File: config.mk
export PLATFORM = asap7
export DESIGN_NAME = demux_mem_1x2_8bits
export DESIGN_NICKNAME = d
export VERILOG_FILES = /design/src/rtl/demux_mem_1x2_8bits.sv
export SDC_FILE = /design/constraint.sdc
export NUM_CORES = 1
export LEC_CHECK = 0
export ABC_AREA = 1
export BUFFER_PORTS_ARGS = -buffer_cell BUFx3_ASAP7_75t_R
export CAP_MARGIN = 30
export CORE_MARGIN = 1.2
export CORE_UTILIZATION = 65
export CORNER = BC
export DETAILED_ROUTE_END_ITERATION = 10
export PLACE_DENSITY = 0.91
export SLEW_MARGIN = 40
export SYNTH_ARGS = -nofsm -noshare
export SYNTH_HDL_FRONTEND = slang
export SYNTH_SLANG_ARGS = --single-unit
File: constraint.sdc
# times in ps, capacitances in fF
create_clock -name clk -period 300 [get_ports clk]
set_input_delay 30 -clock clk [delete_from_list [all_inputs] [get_ports clk]]
set_output_delay 30 -clock clk [all_outputs]
set_load 3 [all_outputs]
File: src/rtl/demux_mem_1x2_8bits.sv
// ---------------------------------------------------------------------------
// demux_mem_1x2_8bits
//
// Purpose:
//   Splits a single interleaved byte stream (lane 0, lane 1, lane 0, ...)
//   back into two lanes. Each lane has its own first-word-fall-through FIFO,
//   so the two consumers drain their lanes independently. The input side uses
//   a ready/valid handshake. A byte held off by a full lane keeps its lane, so
//   the interleaving order is never broken.
//
// Ports:
//   clk        in   1       system clock, all logic on posedge
//   reset      in   1       synchronous, active-high reset
//   data_in    in   DATA_W  interleaved input byte
//   valid_in   in   1       data_in is valid this cycle
//   ready_in   out  1       block accepts data_in this cycle
//   data_out0  out  DATA_W  head of lane-0 FIFO (0 when empty)
//   valid0     out  1       lane 0 non-empty
//   pop0       in   1       consume lane-0 head
//   data_out1  out  DATA_W  head of lane-1 FIFO (0 when empty)
//   valid1     out  1       lane 1 non-empty
//   pop1       in   1       consume lane-1 head
//   lane_sel   out  1       lane that receives the next accepted byte
// ---------------------------------------------------------------------------
module demux_mem_1x2_8bits #(
    parameter int DATA_W = 8,
    parameter int DEPTH  = 4,
    parameter int ADDR_W = 2
) (
    input  logic              clk,
    input  logic              reset,
    input  logic [DATA_W-1:0] data_in,
    input  logic              valid_in,
    output logic              ready_in,
    output logic [DATA_W-1:0] data_out0,
    output logic              valid0,
    input  logic              pop0,
    output logic [DATA_W-1:0] data_out1,
    output logic              valid1,
    input  logic              pop1,
    output logic              lane_sel
);

    localparam int              NUM_LANES  = 2;
    localparam logic [ADDR_W:0] FULL_COUNT = (ADDR_W + 1)'(DEPTH);

    // Per-lane FIFO state
    logic [ADDR_W-1:0] wr_ptr_q [NUM_LANES];
    logic [ADDR_W-1:0] wr_ptr_d [NUM_LANES];
    logic [ADDR_W-1:0] rd_ptr_q [NUM_LANES];
    logic [ADDR_W-1:0] rd_ptr_d [NUM_LANES];
    logic [ADDR_W:0]   count_q  [NUM_LANES];
    logic [ADDR_W:0]   count_d  [NUM_LANES];
    logic [DATA_W-1:0] mem      [NUM_LANES][DEPTH];

    logic lane_sel_q;
    logic lane_sel_d;

    logic [NUM_LANES-1:0] full;
    logic [NUM_LANES-1:0] empty;
    logic [NUM_LANES-1:0] pop_req;
    logic [NUM_LANES-1:0] push_lane;
    logic [NUM_LANES-1:0] pop_lane;
    logic                 push;

    // Status flags come only from registered counts, so ready_in never
    // depends combinationally on pop0/pop1.
    always_comb begin
        pop_req = {pop1, pop0};
        for (int i = 0; i < NUM_LANES; i++) begin
            full[i]  = (count_q[i] == FULL_COUNT);
            empty[i] = (count_q[i] == '0);
        end
    end

    assign ready_in = ~full[lane_sel_q];
    assign push     = valid_in & ready_in;

    // NOTE: every always_comb output gets a default before any conditional
    //       update; a path that leaves a variable unassigned infers a latch.
    always_comb begin
        lane_sel_d = lane_sel_q;
        push_lane  = '0;
        pop_lane   = '0;
        for (int i = 0; i < NUM_LANES; i++) begin
            wr_ptr_d[i] = wr_ptr_q[i];
            rd_ptr_d[i] = rd_ptr_q[i];
            count_d[i]  = count_q[i];
        end

        if (push) begin
            lane_sel_d = ~lane_sel_q;
        end

        for (int i = 0; i < NUM_LANES; i++) begin
            push_lane[i] = push & (int'(lane_sel_q) == i);
            // Pops on an empty lane are dropped here, so pointers never underflow.
            pop_lane[i]  = pop_req[i] & ~empty[i];

            if (push_lane[i]) begin
                wr_ptr_d[i] = wr_ptr_q[i] + ADDR_W'(1);
            end
            if (pop_lane[i]) begin
                rd_ptr_d[i] = rd_ptr_q[i] + ADDR_W'(1);
            end

            // Simultaneous push and pop on one lane leaves the count unchanged.
            unique case ({push_lane[i], pop_lane[i]})
                2'b10:   count_d[i] = count_q[i] + (ADDR_W + 1)'(1);
                2'b01:   count_d[i] = count_q[i] - (ADDR_W + 1)'(1);
                default: count_d[i] = count_q[i];
            endcase
        end
    end

    // NOTE: state registers use non-blocking assignments so every flop samples
    //       its _d value from before the edge, independent of statement order.
    always_ff @(posedge clk) begin
        if (reset) begin
            lane_sel_q <= 1'b0;
            for (int i = 0; i < NUM_LANES; i++) begin
                wr_ptr_q[i] <= '0;
                rd_ptr_q[i] <= '0;
                count_q[i]  <= '0;
            end
        end else begin
            lane_sel_q <= lane_sel_d;
            for (int i = 0; i < NUM_LANES; i++) begin
                wr_ptr_q[i] <= wr_ptr_d[i];
                rd_ptr_q[i] <= rd_ptr_d[i];
                count_q[i]  <= count_d[i];
            end
        end
    end

    // NOTE: the storage array is deliberately not reset; an entry is only read
    //       after it has been written, and empty lanes force their output to 0.
    always_ff @(posedge clk) begin
        for (int i = 0; i < NUM_LANES; i++) begin
            if (push_lane[i] && !reset) begin
                mem[i][wr_ptr_q[i]] <= data_in;
            end
        end
    end

    // First-word-fall-through heads
    assign data_out0 = empty[0] ? '0 : mem[0][rd_ptr_q[0]];
    assign data_out1 = empty[1] ? '0 : mem[1][rd_ptr_q[1]];
    assign valid0    = ~empty[0];
    assign valid1    = ~empty[1];
    assign lane_sel  = lane_sel_q;

endmodule

==> results_dict.tcl, run 1 <==
set metrics [dict create \
    status "finished, final reports clean" \
    worst_slew_pin_slew_ps 97.1 \
    finalInstanceArea_um2 62.0 \
    ant_nets 0 \
    die_y_um 11.7 \
    grt_util_all_layers 0.0865 \
    wl_um 921 \
    cts.clk_slew.worst_paths_ps 31 \
    gp_congestion 0.561 \
    startpoint_type "flip-flop" \
    crit_end "data_out1[5]" \
    nets 469 \
    vias 3671 \
    h-tree-depth 3 \
    syn_to_final_growth_pct 9.81 \
    hold_viol_final 0 \
    fin_crit_ps 271 \
    dp_hpwl_um 651 \
    antenna_cells 0 \
    p_leak_uw 0.0381 \
    max_slew_margin 0.696 \
    critPathLaunch "rd_ptr_q[0][3]" \
    crit_type "reg -> out" \
    reg2reg_depth 8 \
    numCtsBuffers 9 \
    drive_gt1_frac 0.347 \
    gr-total-overflow 0 \
    die_w_um 11.7 \
    worstReg2RegEnd "mem[0][61]" \
    drv_cap 0 \
    syn-num-nets 433 \
    yosysWarnings 1 \
    cts-resized-gates 0 \
    clockRootBuffer "BUFx2" \
    worstReg2RegStart "lane_sel" \
    ys_types 26 \
    fmaxAchievable_ghz 3.69 \
    crit_path_max_fanout 18 \
    rsz0062_at_grt "false" \
    grt_max_degree 19 \
    cts_tree "done" \
    worst_clock_skew_ps 4.66 \
    instances_no_fill 527 \
    die_area_um2 137 \
    slew_violations 0 \
    cts_buffer_depth 2 \
    hold_slack_ps 7.25 \
    firstDrtPassIters 4 \
    finalSetupTns_ps 0 \
    clock_latency_ps 48 \
    peakVddDrop_mv 11.1 \
    power_density_nw_per_um2 31800 \
    end_kind "primary output" \
    post-route-period-util 0.904 \
    critPathRequiredTime_ps 270 \
    initial_core_util 0.687 \
    cts_sinks 79 \
    synthCells 420 \
    coreArea_um2 82.3 \
    io_buffer_count 32 \
    seq_area_frac_synth 0.408 \
    syn_area_per_cell_um2 0.134 \
    first_iter_violations 106 \
    hp-class "in -> reg" \
    drcViolationCount 0 \
    grt_pass1_wl_mm 1.57 \
    rrSetupSlack_ps 58 \
    ys_seq_elements 79 \
    routedWlPerCell_um 1.75 \
    dpl-instance-area_um2 59.4 \
    io_pins 33 \
    num_rows 33 \
    dp.cells 502 \
    grt_pass1_vias 3566 \
    synthesis.area_um2 56.5 \
    setup_viol 0 \
    vias_per_cell 6.97 \
    crit_arrival_ps 241 \
]
-- registers in the layout, indices dropped and copies added (netlist names) --
register	cells
mem	64
count_q	6
rd_ptr_q	4
wr_ptr_q	4
lane_sel	1
-- final cells by class --
class	instances	area, um^2
inverter	21	1.15
sequential	79	23.0
timing repair buffer	43	3.63
clock inverter	2	0.190
clock buffer	14	1.75
fill	402	20.3
tap	66	1.92
multi-input combinational	302	30.3
-- critical path, stage by stage (launching register included) --
cell and delay, ps:
DFFHQNx1 40, BUFx3 22, INVx1 45, AO21x1 29, AO21x1 18, AOI21x1 9, BUFx3 18
-- synthesized netlist by cell type, drive strengths merged --
cell	number	area (um^2)
AND2	6	0.525
AOI211	1	0.175
NOR3	4	0.904
XOR2	3	0.481
AOI21	20	2.33
AO21	71	6.21
AND3	5	0.437
OAI21	5	0.583
OA21	68	6.94
INV	21	1.15
NAND3	3	0.612
BUF	18	1.95
NOR2	23	2.30
DFFHQN	79	23.0
NAND2	93	8.84
-- stage by stage --
stage | util | power [uW] | worst slack [ps]
finish | 0.754 | 1970 | 28.8
global route | 0.754 | 2040 | 23.0
CTS | 0.754 | 1980 | 35.0
detailed placement | 0.722 | 1700 | 57.9
global placement | 0.722 | 1690 | 62.9
floorplan | - | 1510 | 86.2
-- metal layers --
layer,track usage,wire length [um],vias to the layer above
M7,0,0,-
M6,0,0,0
M5,0.0305,29,0
M4,0.0193,60,33
M3,0.178,470,156
M2,0.192,361,2011
M1,-,-,1471
-- how the worst min path moves through the flow --
stage / cells after the start / end / from
2_1_floorplan: 1 / mem[0][37] / data_in[5]
3_3_place_gp: 2 / mem[0][26] / mem[0][26]
3_5_place_dp: 2 / mem[0][26] / mem[0][26]
4_1_cts: 3 / count_q[0][0] / reset
5_1_grt: 3 / lane_sel / valid_in
6_report: 3 / count_q[0][0] / reset
-- power by group --
group	internal (uW)	leakage (uW)	switching, uW
logic	475	0.0255	459
registers	630	0.0110	120
clock network	147	0.00158	145
total	1250	0.0381	724
-- repair_timing --
action                                 in CTS  in global routing
hold buffers                                9                  0
endpoints found under the hold margin      27                  0
setup buffers                               0                  0
-- kinds of logic (layout without fill, tap and decap cells) --
| group | after synthesis | count (layout) | share of synthesized area |
|---|---|---|---|
| flip-flops | 79 | 79 | 0.408 |
| AND/OR/NAND/NOR | 134 | 134 | 0.241 |
| XOR/XNOR | 3 | 3 | 0.00852 |
| AO/OA/AOI/OAI | 165 | 165 | 0.288 |
| buffers and inverters | 39 | 80 | 0.0550 |
-- placed cells by master (no fill, tap or decap) --
cell       n
AO21x1    71
NOR2x1    18
BUFx24     1
OAI21x1    5
AND2x2     6
OA21x2    68
NOR2x2     5
NAND2x1   81
NOR3x2     2
NAND3x2    1
INVx1     17
NAND2x2   12
INVx3      3
INVx6      2
XOR2x2     3
INVx8      1
BUFx12     2
DFFHQNx1  79
AOI211x1   1
AOI21x1   20
BUFx2     19
NAND3x1    2
AND3x1     5
BUFx4f     1
BUFx3     34
NOR3x1     2
Note: power is estimated with default switching activity, not from simulation.
==> inputs of run 2 (changes only) <==
--- a/config.mk
+++ b/config.mk
@@ -9,3 +9,3 @@
 export BUFFER_PORTS_ARGS = -buffer_cell BUFx3_ASAP7_75t_R
-export CAP_MARGIN = 30
+export CAP_MARGIN = 10
 export CORE_MARGIN = 1.2
@@ -13,2 +13,3 @@
 export CORNER = BC
+export CTS_CLUSTER_SIZE = 28
 export DETAILED_ROUTE_END_ITERATION = 10
==> constraint.sdc (replaced) <==
# times in ps, capacitances in fF
create_clock -name clk -period 300 [get_ports clk]
set_input_delay 15 -clock clk [delete_from_list [all_inputs] [get_ports clk]]
set_output_delay 15 -clock clk [all_outputs]
set_load 3 [all_outputs]
==> run 2 against run 1 <==
  * Maximum frequency is 6.8% higher
  * Global-route usage is 0.093 points higher
  * Clock power grew 3%
  * Wire length rose by 1.8%
  * Combinational power rose by 0.5%
  * Sequential power hardly changed
  * Total power increased by 0.81%
  * Critical path type unchanged
==> results_dict.tcl, run 2 (synthesis gave the netlist of run 1 again) <==
set metrics [dict create \
    status "finished, final reports clean" \
    worstPathCellList "BUFx3 -> INVx1 -> AO21x1 -> AO21x1 -> AOI21x1 -> BUFx3" \
    num_rows 33 \
    dpl-instance-area_um2 59.5 \
    firstDrtPassIters 4 \
    syn_to_final_growth_pct 11.6 \
    power_density_nw_per_um2 31600 \
    rrSetupSlack_ps 55 \
    cts_tree "done" \
    cts_sinks 79 \
    finalInstanceArea_um2 63.1 \
    fin_crit_ps 254 \
    dp_hpwl_um 646 \
    initial_core_util 0.687 \
    grt_max_degree 19 \
    n_fill_cell 393 \
    preCtsSetupSlack_ps 58.3 \
    grt_pass1_vias 3570 \
    io_buffer_count 32 \
    drcViolationCount 0 \
    worstReg2RegStart "lane_sel" \
    cts.clk_slew.worst_paths_ps 32 \
    nets 482 \
    p_total_uw 1990 \
    cp_slowest_stage_delay_ps 45 \
    min-delay-start "pop1" \
    drive_gt1_frac 0.365 \
    path_buf_inv 3 \
    vias_per_cell 6.80 \
    crit_arrival_ps 239 \
    route.m4.wl_um 57 \
    ant_nets 0 \
    vias 3673 \
    reg2reg_depth 8 \
    die_w_um 11.7 \
    die_y_um 11.7 \
    numCtsBuffers 9 \
    fin_ws_ps 46.1 \
    peakVddDrop_mv 9.47 \
    crit_path_max_fanout 18 \
    routedWlPerCell_um 1.74 \
    gr-total-overflow 0 \
    critPathLaunch "rd_ptr_q[0][1]" \
    crit_end "data_out0[6]" \
    hold_slack_ps 2.29 \
    cts_buffer_depth 2 \
    hold_viol_final 0 \
    die_area_um2 137 \
    gp_congestion 0.562 \
    grt_pass1_wl_mm 1.59 \
    fmaxAchievable_ghz 3.94 \
    worst_slew_pin_slew_ps 100 \
    path_depth 6 \
    wl_m3_um 488 \
    worstReg2RegEnd "mem[0][61]" \
    max_slew_margin 0.686 \
    hold_buffers 20 \
    setup_viol 0 \
    seq_area_um2 23.0 \
    h-tree-depth 3 \
    antenna_cells 0 \
    first_iter_violations 115 \
    startpoint_type "flip-flop" \
    hp-class "in -> reg" \
    final_cell_mix "81 x NAND2x1, 79 x DFFHQNx1, 71 x AO21x1" \
    wl_m2_um 364 \
    p_leak_uw 0.0388 \
    critPathRequiredTime_ps 285 \
    critPathSlowestCell "INVx1" \
    end_kind "primary output" \
    grt_util_all_layers 0.0874 \
    critPathTopFamily "buffers and inverters" \
    largest_register_ffs 64 \
    crit_type "reg -> out" \
    clock_latency_ps 49 \
    multi_input_area_um2 30.3 \
    mostFrequentLayoutCell "NAND2x1" \
    cts_setup_buffers 0 \
    post-route-period-util 0.846 \
    cts-resized-gates 0 \
    highest_layer "M5" \
    drv_cap 0 \
    clockRootBuffer "BUFx2" \
    wl_um 938 \
    rsz0062_at_grt "false" \
    slew_violations 0 \
    worst_clock_skew_ps 4.56 \
    coreArea_um2 82.3 \
    io_pins 33 \
    finalSetupTns_ps 0 \
]
run 2: cell types whose count changed in the layout (fill, tap and decap cells not counted), sizes merged:
cell / previous run / this run
BUF: 57 / 68
INV: 23 / 25
run 2: worst min-delay path by stage:
stage,endpoint,slack (ps),cells after the start
global route,rd_ptr_q[0][2],0.7,4
floorplan,mem[0][37],21,1
global placement,count_q[0][0],34,2
detailed placement,count_q[0][0],35,2
CTS,rd_ptr_q[0][0],0.5,4
finish,rd_ptr_q[0][2],2,4
run 2: power breakdown:
group | internal (uW) | switching (uW) | leakage, uW
sequential | 630 | 120 | 0.0110
combinational | 478 | 461 | 0.0262
clock | 147 | 154 | 0.00167
total | 1260 | 735 | 0.0388
run 2: final cells by class:
class	count	area share
clock inverter	4	0.00578
sequential	79	0.365
tap	66	0.0305
timing repair buffer	56	0.0728
multi-input combinational	302	0.481
inverter	21	0.0183
clock buffer	12	0.0261
run 2: metrics by stage:
| stage | utilization | cells |
|---|---|---|
| global route | 0.766 | 540 |
| global placement | 0.723 | 503 |
| finish | 0.766 | 540 |
| detailed placement | 0.723 | 503 |
| floorplan | - | 420 |
| CTS | 0.766 | 539 |
run 2: per-layer routing:
| metal | global-route usage | up-vias |
|---|---|---|
| M5 | 0.0275 | 0 |
| M1 | - | 1497 |
| M7 | 0 | - |
| M6 | 0 | 0 |
| M2 | 0.192 | 1985 |
| M4 | 0.0184 | 30 |
| M3 | 0.184 | 161 |
run 2: worst register-to-register path, stage by stage, from the launching register on:
cell	delay, ps
DFFHQNx1	73
NAND2x1	30
NOR2x2	14
NOR3x2	18
NAND2x2	16
NOR2x2	21
NAND2x2	27
NAND2x1	23
OA21x2	17
==> inputs of run 3 (changes only) <==
Settings changed: ABC_AREA 1 to 0, CORE_UTILIZATION 65 to 55, PLACE_DENSITY 0.91 to 0.82.
Clock period 300 ps to 200 ps, I/O delays scaled along.
==> run 3 against run 2 <==
  * The flow now finishes with violations (setup timing)
  * Clock skew down 0.87 ps
  * Wire length up 32%
  * Flip-flop and latch count unchanged
  * Die area up 20%
  * Total power down 8.1%
  * Sequential power up 16%
  * Setup slack worse by 48 ps
  * Synthesized cell count up 16%
  * Combinational power down 45%
  * Critical path depth down 1
  * Final cell count up 16%
  * Hold slack worse by 0.32 ps
==> results_dict.tcl, run 3 <==
set metrics [dict create \
    status "complete, but fails checks" \
    violations "setup timing" \
    wl_m2_um 451 \
    drv_cap 0 \
    hold_slack_ps 1.97 \
    setup_viol 5 \
    wl_mm 1.24 \
    p_total_uw 1830 \
    final_core_util 0.657 \
    hp-class "in -> reg" \
    nets 557 \
    initial_core_util 0.562 \
    synth_top_cell_by_area "DFFHQNx1" \
    drcViolationCount 0 \
    ant_nets 0 \
    die_area_um2 165 \
    cts_tree "done" \
    seq_area_um2 23.1 \
    h-tree-depth 3 \
    rrSetupSlack_ps 22 \
    clock_latency_ps 47 \
    holdPathEnd "mem[0][10]" \
    vias_per_cell 7.15 \
    numCtsBuffers 9 \
    syn_to_final_growth_pct 16.9 \
    n_fill_cell 513 \
    vias 4470 \
    ys_types 36 \
    rsz0062_at_grt "true" \
    peakVddDrop_mv 14.4 \
    ys_seq_elements 79 \
    worstReg2RegEnd "mem[0][37]" \
    crit_type "reg -> out" \
    first_iter_violations 142 \
    firstDrtPassIters 3 \
    grt_pass1_wl_mm 1.93 \
    end_kind "primary output" \
    dp_hpwl_um 820 \
    synth_commonest_cells "79 x DFFHQNx1, 75 x INVx1, 42 x OA21x2" \
    io_pins 33 \
    grt_pass1_vias 3959 \
    multi_input_area_um2 30.1 \
    largest_register_ffs 64 \
    dpl-instance-area_um2 63.6 \
    antenna_cells 0 \
    synth_top_area_share 0.385 \
    async_flop_share 0 \
    synth-main-ff-cell "DFFHQNx1" \
    mostFrequentLayoutCell "INVx1" \
    startpoint_type "flip-flop" \
    netlist_top_cells_area "DFFHQNx1 39%, OA21x2 7.2%, OA211x2 6.2%" \
    slew_violations 0 \
    worst_slew_pin_slew_ps 87.0 \
    io_buffer_count 32 \
    synthCells 486 \
    preCtsSetupSlack_ps 25.1 \
    p_leak_uw 0.0479 \
    critPathRequiredTime_ps 190 \
    syn_area_per_cell_um2 0.123 \
    wl_m3_um 623 \
    hold_depth 4 \
    fin_crit_ps 201 \
    max_slew_margin 0.728 \
    power_density_nw_per_um2 26200 \
    post-route-period-util 1.01 \
    routedWlPerCell_um 1.98 \
    grt_max_degree 33 \
    worst_clock_skew_ps 3.68 \
    crit_arrival_ps 191 \
    reg2reg_depth 6 \
    coreArea_um2 106 \
    cts_sinks 79 \
    synth_most_common_cell "DFFHQNx1" \
    die_w_um 12.8 \
    cts_buffer_depth 2 \
    critPathLaunch "rd_ptr_q[0][2]" \
    hold_viol_final 0 \
    crit_path_max_fanout 8 \
    drive_gt1_frac 0.412 \
    syn-num-nets 499 \
    gp_congestion 0.586 \
    grt_util_all_layers 0.0909 \
    num_rows 38 \
    fin_ws_ps -1.41 \
    worstReg2RegStart "count_q[0][5]" \
    gr-total-overflow 0 \
    seq_area_frac_synth 0.385 \
    route.m4.wl_um 128 \
    final_cell_mix "75 x INVx1, 74 x DFFHQNx1, 42 x OA21x2" \
    fmaxAchievable_ghz 4.97 \
    yosysWarnings 1 \
    finalInstanceArea_um2 69.9 \
    synthesis.area_um2 59.8 \
    min-delay-start "data_in[2]" \
    die_y_um 12.8 \
    clockRootBuffer "BUFx2" \
    cts.clk_slew.worst_paths_ps 29 \
]
[run 3: cell count changes in the layout (fill, tap and decap cells not counted), moves of 24 or more]
| cell | change |
|---|---|
| INVx1 | +58 |
| OA211x2 | +32 |
| AO21x1 | -42 |
| NAND2x1 | -47 |
| OR3x1 | +25 |
| AND3x1 | +24 |
| AND4x1 | +25 |
| OA21x2 | -26 |
[run 3: final cells by class]
| class | instances | area share |
|---|---|---|
| multi-input cells | 289 | 0.431 |
| flip-flops and latches | 79 | 0.331 |
| repair buffers | 86 | 0.126 |
| inverters | 79 | 0.0524 |
| well taps | 76 | 0.0317 |
| clock buffers | 16 | 0.0277 |
[run 3: how the worst max path moves through the flow]
stage                     end  slack, ps
6_report         data_out1[4]         -1
5_1_grt          data_out1[4]         -7
4_1_cts          data_out1[4]         -1
3_5_place_dp       mem[0][30]         25
3_3_place_gp   wr_ptr_q[0][0]         27
2_1_floorplan      mem[0][56]         22
[run 3: where the power goes]
group / internal (uW) / switching, uW
Combinational: 286 / 232
Sequential: 805 / 68.1
Clock: 230 / 209
Total: 1320 / 509
[run 3: critical path: stages (launching register included)]
cell and delay, ps:
DFFHQNx2 56, BUFx6f 21, NAND2x1 8, OA211x2 26
OA21x2 18, BUFx6f 13
[run 3: per-stage QoR]
step / TNS [ps] / std cells
after floorplan: 0 / 486
after global placement: 0 / 577
after detailed placement: 0 / 577
after CTS: -4.60 / 621
after global routing: -92.4 / 625
final: -2.52 / 625
[run 3: layer usage]
layer | track usage | vias to the layer above | share of wire
M5 | 0.0274 | 0 | 0.027
M3 | 0.186 | 321 | 0.50
M6 | 0 | 0 | 0
M1 | - | 1769 | -
M4 | 0.0189 | 39 | 0.10
M7 | 0 | - | 0
M2 | 0.208 | 2341 | 0.36
[run 3: what timing repair did]
action | in CTS | in global routing
hold buffers | 21 | 1
endpoints found under the hold margin | 65 | 1
endpoints found under the setup margin | 18 | 17
pin swaps | 3 | 3
gates resized for setup | 20 | 17
gates cloned | 2 | 2
setup buffers | 5 | 1
[run 3: kinds of logic after synthesis]
kind of cell	after synthesis	share of synthesized area
compound gates	136	0.248
xor+xnor	6	0.0161
buf+inv	118	0.115
flops	79	0.385
simple gates	147	0.236
